--- src/rtl/ttl_counter_161_chain_if.sv ---
// ttl_counter_161_chain_if: load/enable/data bus of a cascaded 74x161 counter
interface ttl_counter_161_chain_if #(parameter int CHIPS = 2);
  localparam int W = 4 * CHIPS;
  logic             LOAD;
  logic             ENP;
  logic             ENT;
  logic [W-1:0]     D;
  logic [W-1:0]     Q;
  logic             RCO;
  logic [CHIPS-1:0] RCO_CHIP;
  modport master (output LOAD, ENP, ENT, D, input Q, RCO, RCO_CHIP);
  modport slave (input LOAD, ENP, ENT, D, output Q, RCO, RCO_CHIP);
endinterface

--- src/rtl/ttl_counter_161_chain.sv ---
// ttl_counter_161_chain: CHIPS cascaded 4-bit 74x161 counters with ripple carry
module ttl_counter_161_chain #(
  parameter int CHIPS = 2
) (
  input logic                   CLK,
  input logic                   RST,
  ttl_counter_161_chain_if.slave bus
);
  localparam int W = 4 * CHIPS;
  logic [W-1:0]   q_q, q_d;
  logic [CHIPS:0] ent_c;
  assign ent_c[0] = bus.ENT;
  // each package counts only when every package below it carries out
  for (genvar k = 0; k < CHIPS; k++) begin : g_chip
    assign ent_c[k+1]     = ent_c[k] & (&q_q[4*k +: 4]);
    assign q_d[4*k +: 4]  = bus.LOAD ? bus.D[4*k +: 4] :
                            (bus.ENP & ent_c[k]) ? q_q[4*k +: 4] + 4'd1 : q_q[4*k +: 4];
  end
  always_ff @(posedge CLK or posedge RST)
    if (RST) q_q <= '0;
    else     q_q <= q_d;
  assign bus.Q        = q_q;
  assign bus.RCO_CHIP = ent_c[CHIPS:1];
  assign bus.RCO      = ent_c[CHIPS];
endmodule

--- src/flat_wrapper.sv ---
// flat-port wrapper written by rule: the top's interface ports become plain ports
module ttl_counter_161_chain_flat 
#(
  parameter int CHIPS = 2
)
  (CLK, RST, bus_LOAD, bus_ENP, bus_ENT, bus_D, bus_Q, bus_RCO, bus_RCO_CHIP);
  ttl_counter_161_chain_if #(.CHIPS(CHIPS)) bus_i ();
  input logic CLK;
  input logic RST;
  input wire logic [$bits(bus_i.LOAD)-1:0] bus_LOAD;
  input wire logic [$bits(bus_i.ENP)-1:0] bus_ENP;
  input wire logic [$bits(bus_i.ENT)-1:0] bus_ENT;
  input wire logic [$bits(bus_i.D)-1:0] bus_D;
  output wire logic [$bits(bus_i.Q)-1:0] bus_Q;
  output wire logic [$bits(bus_i.RCO)-1:0] bus_RCO;
  output wire logic [$bits(bus_i.RCO_CHIP)-1:0] bus_RCO_CHIP;
  assign bus_i.LOAD = bus_LOAD;
  assign bus_i.ENP = bus_ENP;
  assign bus_i.ENT = bus_ENT;
  assign bus_i.D = bus_D;
  assign bus_Q = bus_i.Q;
  assign bus_RCO = bus_i.RCO;
  assign bus_RCO_CHIP = bus_i.RCO_CHIP;
  ttl_counter_161_chain #(.CHIPS(CHIPS)) u_core (.CLK(CLK), .RST(RST), .bus(bus_i));
endmodule
--- config.mk ---
export PLATFORM = ihp-sg13g2
export DESIGN_NAME = ttl_counter_161_chain_flat
export DESIGN_NICKNAME = d
export VERILOG_FILES = /design/src/rtl/ttl_counter_161_chain_if.sv /design/src/rtl/ttl_counter_161_chain.sv /design/src/flat_wrapper.sv
export SDC_FILE = /design/constraint.sdc
export NUM_CORES = 1
export LEC_CHECK = 0
export ABC_AREA = 1
export ABC_CLOCK_PERIOD_IN_PS = 2400
export BUFFER_PORTS_ARGS = -buffer_cell sg13g2_buf_4
export CAP_MARGIN = 0
export CORE_AREA = 20 20 83 86
export CTS_BUF_LIST = sg13g2_buf_2 sg13g2_buf_4 sg13g2_buf_8
export DETAILED_ROUTE_END_ITERATION = 10
export DIE_AREA = 0 0 103 106
export GPL_ROUTABILITY_DRIVEN = 0
export PLACE_DENSITY = 0.49
export SLEW_MARGIN = 25
export SYNTH_ARGS = -nofsm -noshare
export SYNTH_HDL_FRONTEND = slang
export SYNTH_SLANG_ARGS = --single-unit
--- constraint.sdc ---
create_clock -name CLK -period 2.4 [get_ports CLK]
set_clock_uncertainty 0.05 [all_clocks]
set_input_delay 0.48 -clock CLK [delete_from_list [all_inputs] [get_ports CLK]]
set_output_delay 0.48 -clock CLK [all_outputs]
set_load 0.005 [all_outputs]
==> impl_metrics.env, run 1 <==
export IMPL_crit_fanout=6
export IMPL_mostFrequentLayoutCell="buf_4"
export IMPL_final_core_util=0.334
export IMPL_crit_path_top_delay_cell="dfrbpq_1"
export IMPL_synth_simple_gate_area_share=0.347
export IMPL_cts_setup_buffers=0
export IMPL_wire_per_inst_um=21.9
export IMPL_numPlacedInstances=94
export IMPL_clock_path_buffers=2
export IMPL_synth_xor_area_frac=0.0160
export IMPL_worstSetupPathType="reg2out"
export IMPL_rrSetupSlack_ns=1.47
export IMPL_die_y_um=106
export IMPL_max_freq_mhz=707
export IMPL_dp_hpwl_um=1750
export IMPL_holdCritPathClass="reg2reg"
export IMPL_io_pins=24
export IMPL_placed_area_um2=1230
export IMPL_grt_first_pass_wirelength_um=3410
export IMPL_synth_avg_cell_area_um2=12.6
export IMPL_status="finished clean"
export IMPL_start_util=0.240
export IMPL_routed_wl_um=2120
export IMPL_cap_violations=0
export IMPL_end_kind="primary output"
export IMPL_synthDominantCellAreaShare=0.433
export IMPL_synth_warnings=1
export IMPL_numClockSinks=8
export IMPL_synth_nets=85
export IMPL_core_area_um2=3770
export IMPL_route_vias_total=509
export IMPL_num_tap_cells=0
export IMPL_cts_hold_buf=0
export IMPL_dieArea_um2=10900
export IMPL_ir_worst_vdd_uv=1740
export IMPL_synth_top_area_cell="dfrbpq_1"
export IMPL_setup_violations=0
export IMPL_first_iter_violations=28
export IMPL_finalNetCount=112
export IMPL_drive_above_1_share=0.320
export IMPL_dr_wl_metal3_um=1100
export IMPL_instances_no_fill=97
export IMPL_syn_area_um2=905
export IMPL_area_growth_pct=39.1
export IMPL_antenna_found_initial=0
export IMPL_multi_input_area_um2=432
export IMPL_synth_compound_area_share=0.114
export IMPL_diodes=0
export IMPL_fillers=268
export IMPL_htreeDepth=1
export IMPL_period_needed_ns=1.42
export IMPL_cts_buffers=3
export IMPL_largest_reg_flops=8
export IMPL_rsz0062_at_grt="no"
export IMPL_synth_seq_cells=8
export IMPL_drv_fanout=0
export IMPL_io_buffers=23
export IMPL_clock_latency_ns=0.16
export IMPL_synth_area_leaders="dfrbpq_1, nand2_1, nor2_1"
export IMPL_slew_violations=0
export IMPL_clkTransAtPathRegs_ns=0.06
export IMPL_required_ns=1.87
export IMPL_finalCritPeriodShare=0.590
export IMPL_mostFrequentLayoutCells="buf_4, nand2_1, inv_1, nor2_1, dfrbpq_1"
export IMPL_rows=16
export IMPL_root_buffer="buf_2"
export IMPL_ff_latch_area_um2=392
export IMPL_synth_cells=72
export IMPL_grtUsageTotal=0.0300
export IMPL_synth_comb_area_leader="simple AND/OR/NAND/NOR gates"
export IMPL_muxShareOfSynthArea=0
export IMPL_drc=0
export IMPL_wl_metal2_um=1010
export IMPL_arrival_ns=0.89
export IMPL_reg2reg_from="u_core.bus.Q[1]"
export IMPL_setup_tns_ns=0
export IMPL_dr_wl_metal4_um=7
export IMPL_worst_slew_pin_slew_ns=0.247
export IMPL_worst_path_largest_cell_delay_ns=0.25
export IMPL_cts_tree="built"
export IMPL_ctsResizeCount=0
export IMPL_place_ws_ns=0.978
export IMPL_power_density_nw_per_um2=261
export IMPL_timing_rr_end="u_core.bus.Q[7]"
export IMPL_grt_pass1_vias=540
export IMPL_synthDistinctLibCells=17
export IMPL_grt_max_degree=9
export IMPL_holdPathStages=2
export IMPL_synth_ff_type="dfrbpq_1"
export IMPL_startpoint_type="register"
export IMPL_rr_worst_depth=7
export IMPL_hp_start="u_core.bus.Q[6]"
export IMPL_p_leak_uw=0.162
export IMPL_max_slew_margin=0.902
export IMPL_yosysSeqAreaShare=0.433
export IMPL_gr_total_overflow=0
export IMPL_die_x_um=103
export IMPL_cp_cell_sequence="nand3_1, nor2_1, and2_1, buf_4"
export IMPL_design_area_um2=1260
export IMPL_viasPerCell=5.25
export IMPL_postRouteAntennaNets=0
export IMPL_hold_viol_final=0
export IMPL_dr_pass1_iters=2
export IMPL_hold_end="u_core.bus.Q[6]"
export IMPL_post_route_worst_setup_slack_ns=0.985
worst max-delay path: cells and delay by family (launching register included):
kind                   cells  cell delay [ns]
buffers and inverters      1             0.09
AND/OR/NAND/NOR            3             0.39
flip-flops                 1             0.25
power breakdown:
part / total [µW] / switching, µW / internal (µW)
logic: 64.8 / 26.6 / 38.2
clock network: 56.9 / 31.9 / 24.8
registers: 207 / 11.0 / 196
total: 329 / 69.5 / 259
worst max-delay path by stage:
stage	endpoint	cells past startpoint	slack, ns	startpoint
6_report	bus_RCO_CHIP[1]	4	0.98	u_core.bus.Q[4]
5_1_grt	bus_RCO_CHIP[1]	4	0.87	u_core.bus.Q[4]
4_1_cts	bus_RCO_CHIP[1]	4	0.96	u_core.bus.Q[4]
3_5_place_dp	bus_RCO_CHIP[1]	4	0.98	bus_ENT
3_3_place_gp	bus_RCO_CHIP[1]	4	0.98	bus_ENT
2_1_floorplan	bus_RCO_CHIP[1]	3	1.10	bus_ENT
Yosys cell counts (2+ instances only):
| master | n |
|---|---|
| nand2_1 | 14 |
| inv_1 | 11 |
| nor2_1 | 10 |
| dfrbpq_1 | 8 |
| o21ai_1 | 6 |
| nand3_1 | 4 |
| a21oi_1 | 3 |
| nand2_2 | 3 |
| nor3_1 | 3 |
| a22oi_1 | 2 |
| buf_1 | 2 |
routing by layer:
| metal | vias to the layer above | share of wire | GRT usage |
|---|---|---|---|
| Metal1 | 283 | - | - |
| Metal2 | 224 | 0.48 | 0.0699 |
| Metal3 | 2 | 0.52 | 0.0523 |
| Metal4 | 0 | 0.0033 | 0 |
| Metal5 | - | 0 | 0 |
per-stage QoR:
step | hold WS, ns | power [µW]
3_3_place_gp | 0.265 | 276
6_report | 0.278 | 329
5_1_grt | 0.299 | 347
3_5_place_dp | 0.273 | 276
2_1_floorplan | 0.247 | 237
4_1_cts | 0.281 | 333
layout make-up:
class	instances	area share
clock buffers	3	0.0216
inverters	12	0.0533
multi-input cells	50	0.343
repair buffers	24	0.271
flip-flops and latches	8	0.311
cell families (layout without fill, tap and decap cells):
group / Yosys count / after routing
and+or+nand+nor: 38 / 38
buffers and inverters: 14 / 39
AOI/OAI and AO/OA: 11 / 11
DFF: 8 / 8
xor gates and xnor gates: 1 / 1
No activity file was read; power rests on OpenSTA's default activity.
==> inputs of run 2 (changes only) <==
Settings changed: ABC_CLOCK_PERIOD_IN_PS 2400 to 1200, PLACE_DENSITY 0.49 to 0.5.
Clock period 2.4 ns to 1.2 ns, I/O delays scaled along.
==> run 2 against run 1 <==
- combinational power rose by 120%
- clock power up 92%
- global-route usage hardly changed
- sequential power increased by 100%
- critical endpoint is now bus_RCO
- first-iteration DRC count down 11%
- highest routed layer unchanged
- critical path type unchanged
==> impl_metrics.env, run 2 (same netlist as run 1, synthesis figures left out) <==
export IMPL_status="finished clean"
export IMPL_finalNetCount=119
export IMPL_die_x_um=103
export IMPL_dr_pass1_iters=4
export IMPL_drive_above_1_share=0.346
export IMPL_cts_buffers=3
export IMPL_switchingPower_uw=139
export IMPL_cell_internal_pwr_uw=531
export IMPL_worstSetupPathType="reg2out"
export IMPL_num_tap_cells=0
export IMPL_startpoint_type="register"
export IMPL_gr_total_overflow=0
export IMPL_switching_share=0.207
export IMPL_crit_fanout=3
export IMPL_numClockSinks=8
export IMPL_grt_max_degree=9
export IMPL_io_buffers=23
export IMPL_ir_worst_vdd_uv=2320
export IMPL_holdCritPathClass="in2reg"
export IMPL_hold_viol_final=0
export IMPL_dp_hpwl_um=1770
export IMPL_p_comb_frac=0.213
export IMPL_root_buffer="buf_2"
export IMPL_wire_per_inst_um=20.6
export IMPL_finalCritPeriodShare=0.946
export IMPL_rsz0062_at_grt="yes"
export IMPL_postRouteAntennaNets=0
export IMPL_setup_violations=0
export IMPL_final_core_util=0.350
export IMPL_grt_first_pass_wirelength_um=3500
export IMPL_p_leak_uw=0.162
export IMPL_clock_path_buffers=2
export IMPL_drc=0
export IMPL_required_ns=0.91
export IMPL_grtUsageTotal=0.0301
export IMPL_clkTransAtPathRegs_ns=0.05
export IMPL_setup_tns_ns=0
export IMPL_period_needed_ns=1.14
export IMPL_io_pins=24
export IMPL_instances_no_fill=104
export IMPL_numPlacedInstances=95
export IMPL_first_iter_violations=25
export IMPL_antenna_found_initial=0
export IMPL_clock_latency_ns=0.15
export IMPL_viasPerCell=5.07
export IMPL_slew_violations=0
export IMPL_largest_reg_flops=8
export IMPL_max_slew_margin=0.907
export IMPL_cap_violations=0
export IMPL_rows=16
export IMPL_drv_fanout=0
export IMPL_mostFrequentLayoutCells="buf_4, nand2_1, inv_1, nor2_1, buf_1"
export IMPL_dieArea_um2=10900
export IMPL_worst_slew_pin_slew_ns=0.233
export IMPL_cts_hold_buf=0
export IMPL_end_kind="primary output"
export IMPL_route_vias_total=527
export IMPL_area_growth_pct=45.7
export IMPL_max_freq_mhz=881
export IMPL_grt_pass1_vias=540
export IMPL_clkPwrFrac=0.163
export IMPL_diodes=0
export IMPL_pwr_share_seq=0.623
export IMPL_power_density_nw_per_um2=508
export IMPL_htreeDepth=1
export IMPL_core_area_um2=3770
export IMPL_cts_tree="built"
export IMPL_routed_wl_um=2150
export IMPL_mostFrequentLayoutCell="buf_4"
export IMPL_start_util=0.240
export IMPL_die_y_um=106
export IMPL_arrival_ns=0.85
-- run 2: changes by cell type in the layout (fill, tap and decap cells not counted) --
cell | previous run | this run
buf_1 | 1 | 8
dfrbpq_1 | 8 | 3
dfrbpq_2 | 0 | 5
-- run 2: area by class of cell --
| type | count | area [µm²] |
|---|---|---|
| clock buffers | 3 | 27.2 |
| repair buffers | 31 | 392 |
| multi-input cells | 50 | 432 |
| flip-flops and latches | 8 | 401 |
| fillers | 252 | 2450 |
| inverters | 12 | 67.1 |
-- run 2: final timing paths --
check                           startpoint         endpoint  slack [ns]  cells past startpoint
min reg2reg                u_core.bus.Q[6]  u_core.bus.Q[6]        0.27                      2
min in group asynchronous              RST  u_core.bus.Q[2]        0.43                      2
max in group asynchronous              RST  u_core.bus.Q[4]        0.64                      2
max reg2reg                u_core.bus.Q[1]  u_core.bus.Q[5]        0.32                      6
min                               bus_D[3]  u_core.bus.Q[3]        0.21                      3
max                        u_core.bus.Q[1]          bus_RCO        0.06                      5
-- run 2: layer usage --
metal / part of all wire / GRT usage / wire [µm] / vias up
Metal3: 0.51 / 0.0546 / 1100 / 4
Metal1: - / - / - / 298
Metal2: 0.48 / 0.0671 / 1030 / 225
Metal5: 0 / 0 / 0 / -
Metal4: 0.0047 / 0 / 10 / 0
-- run 2: repair_timing --
| item | 4_1_cts | 5_1_grt |
|---|---|---|
| setup buffers | 0 | 6 |
| endpoints found under the setup margin | 0 | 2 |
| resized for setup | 0 | 5 |
-- run 2: stage by stage --
stage / hold slack [ns] / area, µm² / setup slack (ns) / power [µW]
final: 0.206 / 1320 / 0.0648 / 670
after global routing: 0.213 / 1320 / -0.00406 / 707
after CTS: 0.208 / 1270 / 0.0173 / 662
after detailed placement: 0.285 / 1240 / 0.202 / 555
after global placement: 0.288 / 1240 / 0.179 / 555
after floorplan: 0.247 / 905 / 0.291 / 474
-- run 2: power by group through the flow --
stage               clock (µW)  combinational (µW)  sequential [µW]
detailed placement           0                 139              416
global placement             0                 138              418
global route               126                 161              420
CTS                        111                 138              413
finish                     109                 143              417
floorplan                    0                59.0              415
-- run 2: critical path: stages (launching register included) --
cell	delay (ns)
dfrbpq_2	0.20
nand2_2	0.07
nor2b_2	0.07
and3_1	0.15
and2_1	0.11
buf_4	0.09
==> inputs of run 3 (changes only) <==
--- a/config.mk
+++ b/config.mk
@@ -15,5 +15,4 @@
 export DIE_AREA = 0 0 103 106
 export GPL_ROUTABILITY_DRIVEN = 0
-export PLACE_DENSITY = 0.5
 export SLEW_MARGIN = 25
 export SYNTH_ARGS = -nofsm -noshare
==> constraint.sdc (replaced) <==
create_clock -name CLK -period 1.2 [get_ports CLK]
set_clock_uncertainty 0.05 [all_clocks]
set_input_delay 0.06 -clock CLK [delete_from_list [all_inputs] [get_ports CLK]]
set_output_delay 0.06 -clock CLK [all_outputs]
set_load 0.02 [all_outputs]
==> run 3 against run 2 <==
- non-clock buffer count fell by 7
- sequential share of layout area up 0.73 points
- global-route usage shrank 0.13 points
- count of clock-buffer cells in the layout did not move
- critical path type unchanged
==> impl_metrics.env, run 3 (same netlist as run 1, synthesis figures left out) <==
export IMPL_finalNetCount=112
export IMPL_routed_wl_um=2030
export IMPL_io_buffers=23
export IMPL_period_needed_ns=1.00
export IMPL_worst_slew_pin_slew_ns=0.235
export IMPL_io_pins=24
export IMPL_die_x_um=103
export IMPL_drv_fanout=0
export IMPL_wl_metal2_um=992
export IMPL_end_kind="primary output"
export IMPL_cts_buffers=3
export IMPL_crit_path_top_delay_cell="dfrbpq_1"
export IMPL_htreeDepth=1
export IMPL_hold_viol_final=0
export IMPL_arrival_ns=0.89
export IMPL_grtUsageTotal=0.0288
export IMPL_dp_hpwl_um=1720
export IMPL_p_leak_uw=0.162
export IMPL_root_buffer="buf_2"
export IMPL_worstSetupPathType="reg2out"
export IMPL_finalCritPeriodShare=0.834
export IMPL_ctsResizeCount=0
export IMPL_worst_path_largest_cell_delay_ns=0.25
export IMPL_grt_pass1_vias=558
export IMPL_max_slew_margin=0.906
export IMPL_dr_pass1_iters=3
export IMPL_ff_latch_area_um2=392
export IMPL_reg2reg_from="u_core.bus.Q[1]"
export IMPL_viasPerCell=5.16
export IMPL_cts_setup_buffers=0
export IMPL_top_layer="Metal4"
export IMPL_ir_worst_vdd_uv=2250
export IMPL_setup_tns_ns=0
export IMPL_status="finished clean"
export IMPL_required_ns=1.09
export IMPL_dr_wl_metal4_um=11
export IMPL_setup_violations=0
export IMPL_diodes=0
export IMPL_area_growth_pct=39.1
export IMPL_gr_total_overflow=0
export IMPL_mostFrequentLayoutCells="buf_4, nand2_1, inv_1, nor2_1, dfrbpq_1"
export IMPL_startpoint_type="register"
export IMPL_cts_tree="built"
export IMPL_clkTransAtPathRegs_ns=0.05
export IMPL_wire_per_inst_um=21.0
export IMPL_antenna_found_initial=0
export IMPL_die_y_um=106
export IMPL_numClockSinks=8
export IMPL_clock_latency_ns=0.15
export IMPL_grt_max_degree=9
export IMPL_clock_path_buffers=2
export IMPL_core_area_um2=3770
export IMPL_num_tap_cells=0
export IMPL_route_vias_total=501
export IMPL_largest_reg_flops=8
export IMPL_instances_no_fill=97
export IMPL_first_iter_violations=7
export IMPL_numPlacedInstances=94
export IMPL_fillers=268
export IMPL_cap_violations=0
export IMPL_start_util=0.240
export IMPL_mostFrequentLayoutCell="buf_4"
export IMPL_grt_first_pass_wirelength_um=3380
export IMPL_cp_cell_sequence="nand3_1, nor2_1, and2_1, buf_4"
export IMPL_crit_fanout=6
export IMPL_dieArea_um2=10900
export IMPL_hp_start="bus_D[3]"
export IMPL_power_density_nw_per_um2=530
export IMPL_max_freq_mhz=999
export IMPL_cts_hold_buf=0
export IMPL_rows=16
export IMPL_slew_violations=0
export IMPL_holdCritPathClass="in2reg"
export IMPL_dr_wl_metal3_um=1030
export IMPL_drive_above_1_share=0.320
export IMPL_postRouteAntennaNets=0
export IMPL_multi_input_area_um2=432
export IMPL_rsz0062_at_grt="no"
export IMPL_startpoint="u_core.bus.Q[4]"
export IMPL_drc=0
run 3: changes by cell type in the layout (fill, tap and decap cells not counted), sizes merged:
cell / before / now
buf: 34 / 27
run 3: path summary, 6_finish.rpt:
kind	to	slack (ns)	cells past startpoint
max in group asynchronous	u_core.bus.Q[6]	0.82	2
min in group asynchronous	u_core.bus.Q[1]	0.26	2
hold / removal	u_core.bus.Q[3]	0.03	3
hold reg to reg	u_core.bus.Q[6]	0.29	2
setup reg to reg	u_core.bus.Q[6]	0.29	7
setup / recovery	bus_RCO	0.20	4
run 3: final cells by class:
| type | instances | area share |
|---|---|---|
| clock buffers | 3 | 0.0216 |
| flip-flops and latches | 8 | 0.311 |
| repair buffers | 24 | 0.271 |
| multi-input cells | 50 | 0.343 |
| inverters | 12 | 0.0533 |
run 3: power by group:
part | internal (µW) | total (µW) | switching (µW)
Combinational | 76.8 | 150 | 73.3
Clock | 49.3 | 103 | 53.6
Sequential | 393 | 414 | 21.2
Total | 519 | 667 | 148
run 3: worst max-delay path: cells and delay by family, from the launching register on:
| kind | cells | cell delay [ns] |
|---|---|---|
| and+or+nand+nor | 3 | 0.39 |
| DFF | 1 | 0.25 |
| buffers and inverters | 1 | 0.11 |
run 3: per-stage QoR:
step                      hold slack [ns]  power (µW)  utilization  setup slack [ns]  area [µm²]
final                              0.0312         667        0.334             0.199        1260
after global routing               0.0171         703        0.334             0.105        1260
after CTS                          0.0260         676        0.334             0.185        1260
after detailed placement            0.192         570        0.326             0.307        1230
after global placement              0.187         569        0.326             0.344        1230
after floorplan                     0.119         492            -             0.219         905
run 3: routing by layer:
metal	track usage	up-vias
Metal1	-	283
Metal2	0.0667	212
Metal3	0.0507	6
Metal4	0	0
Metal5	0	-
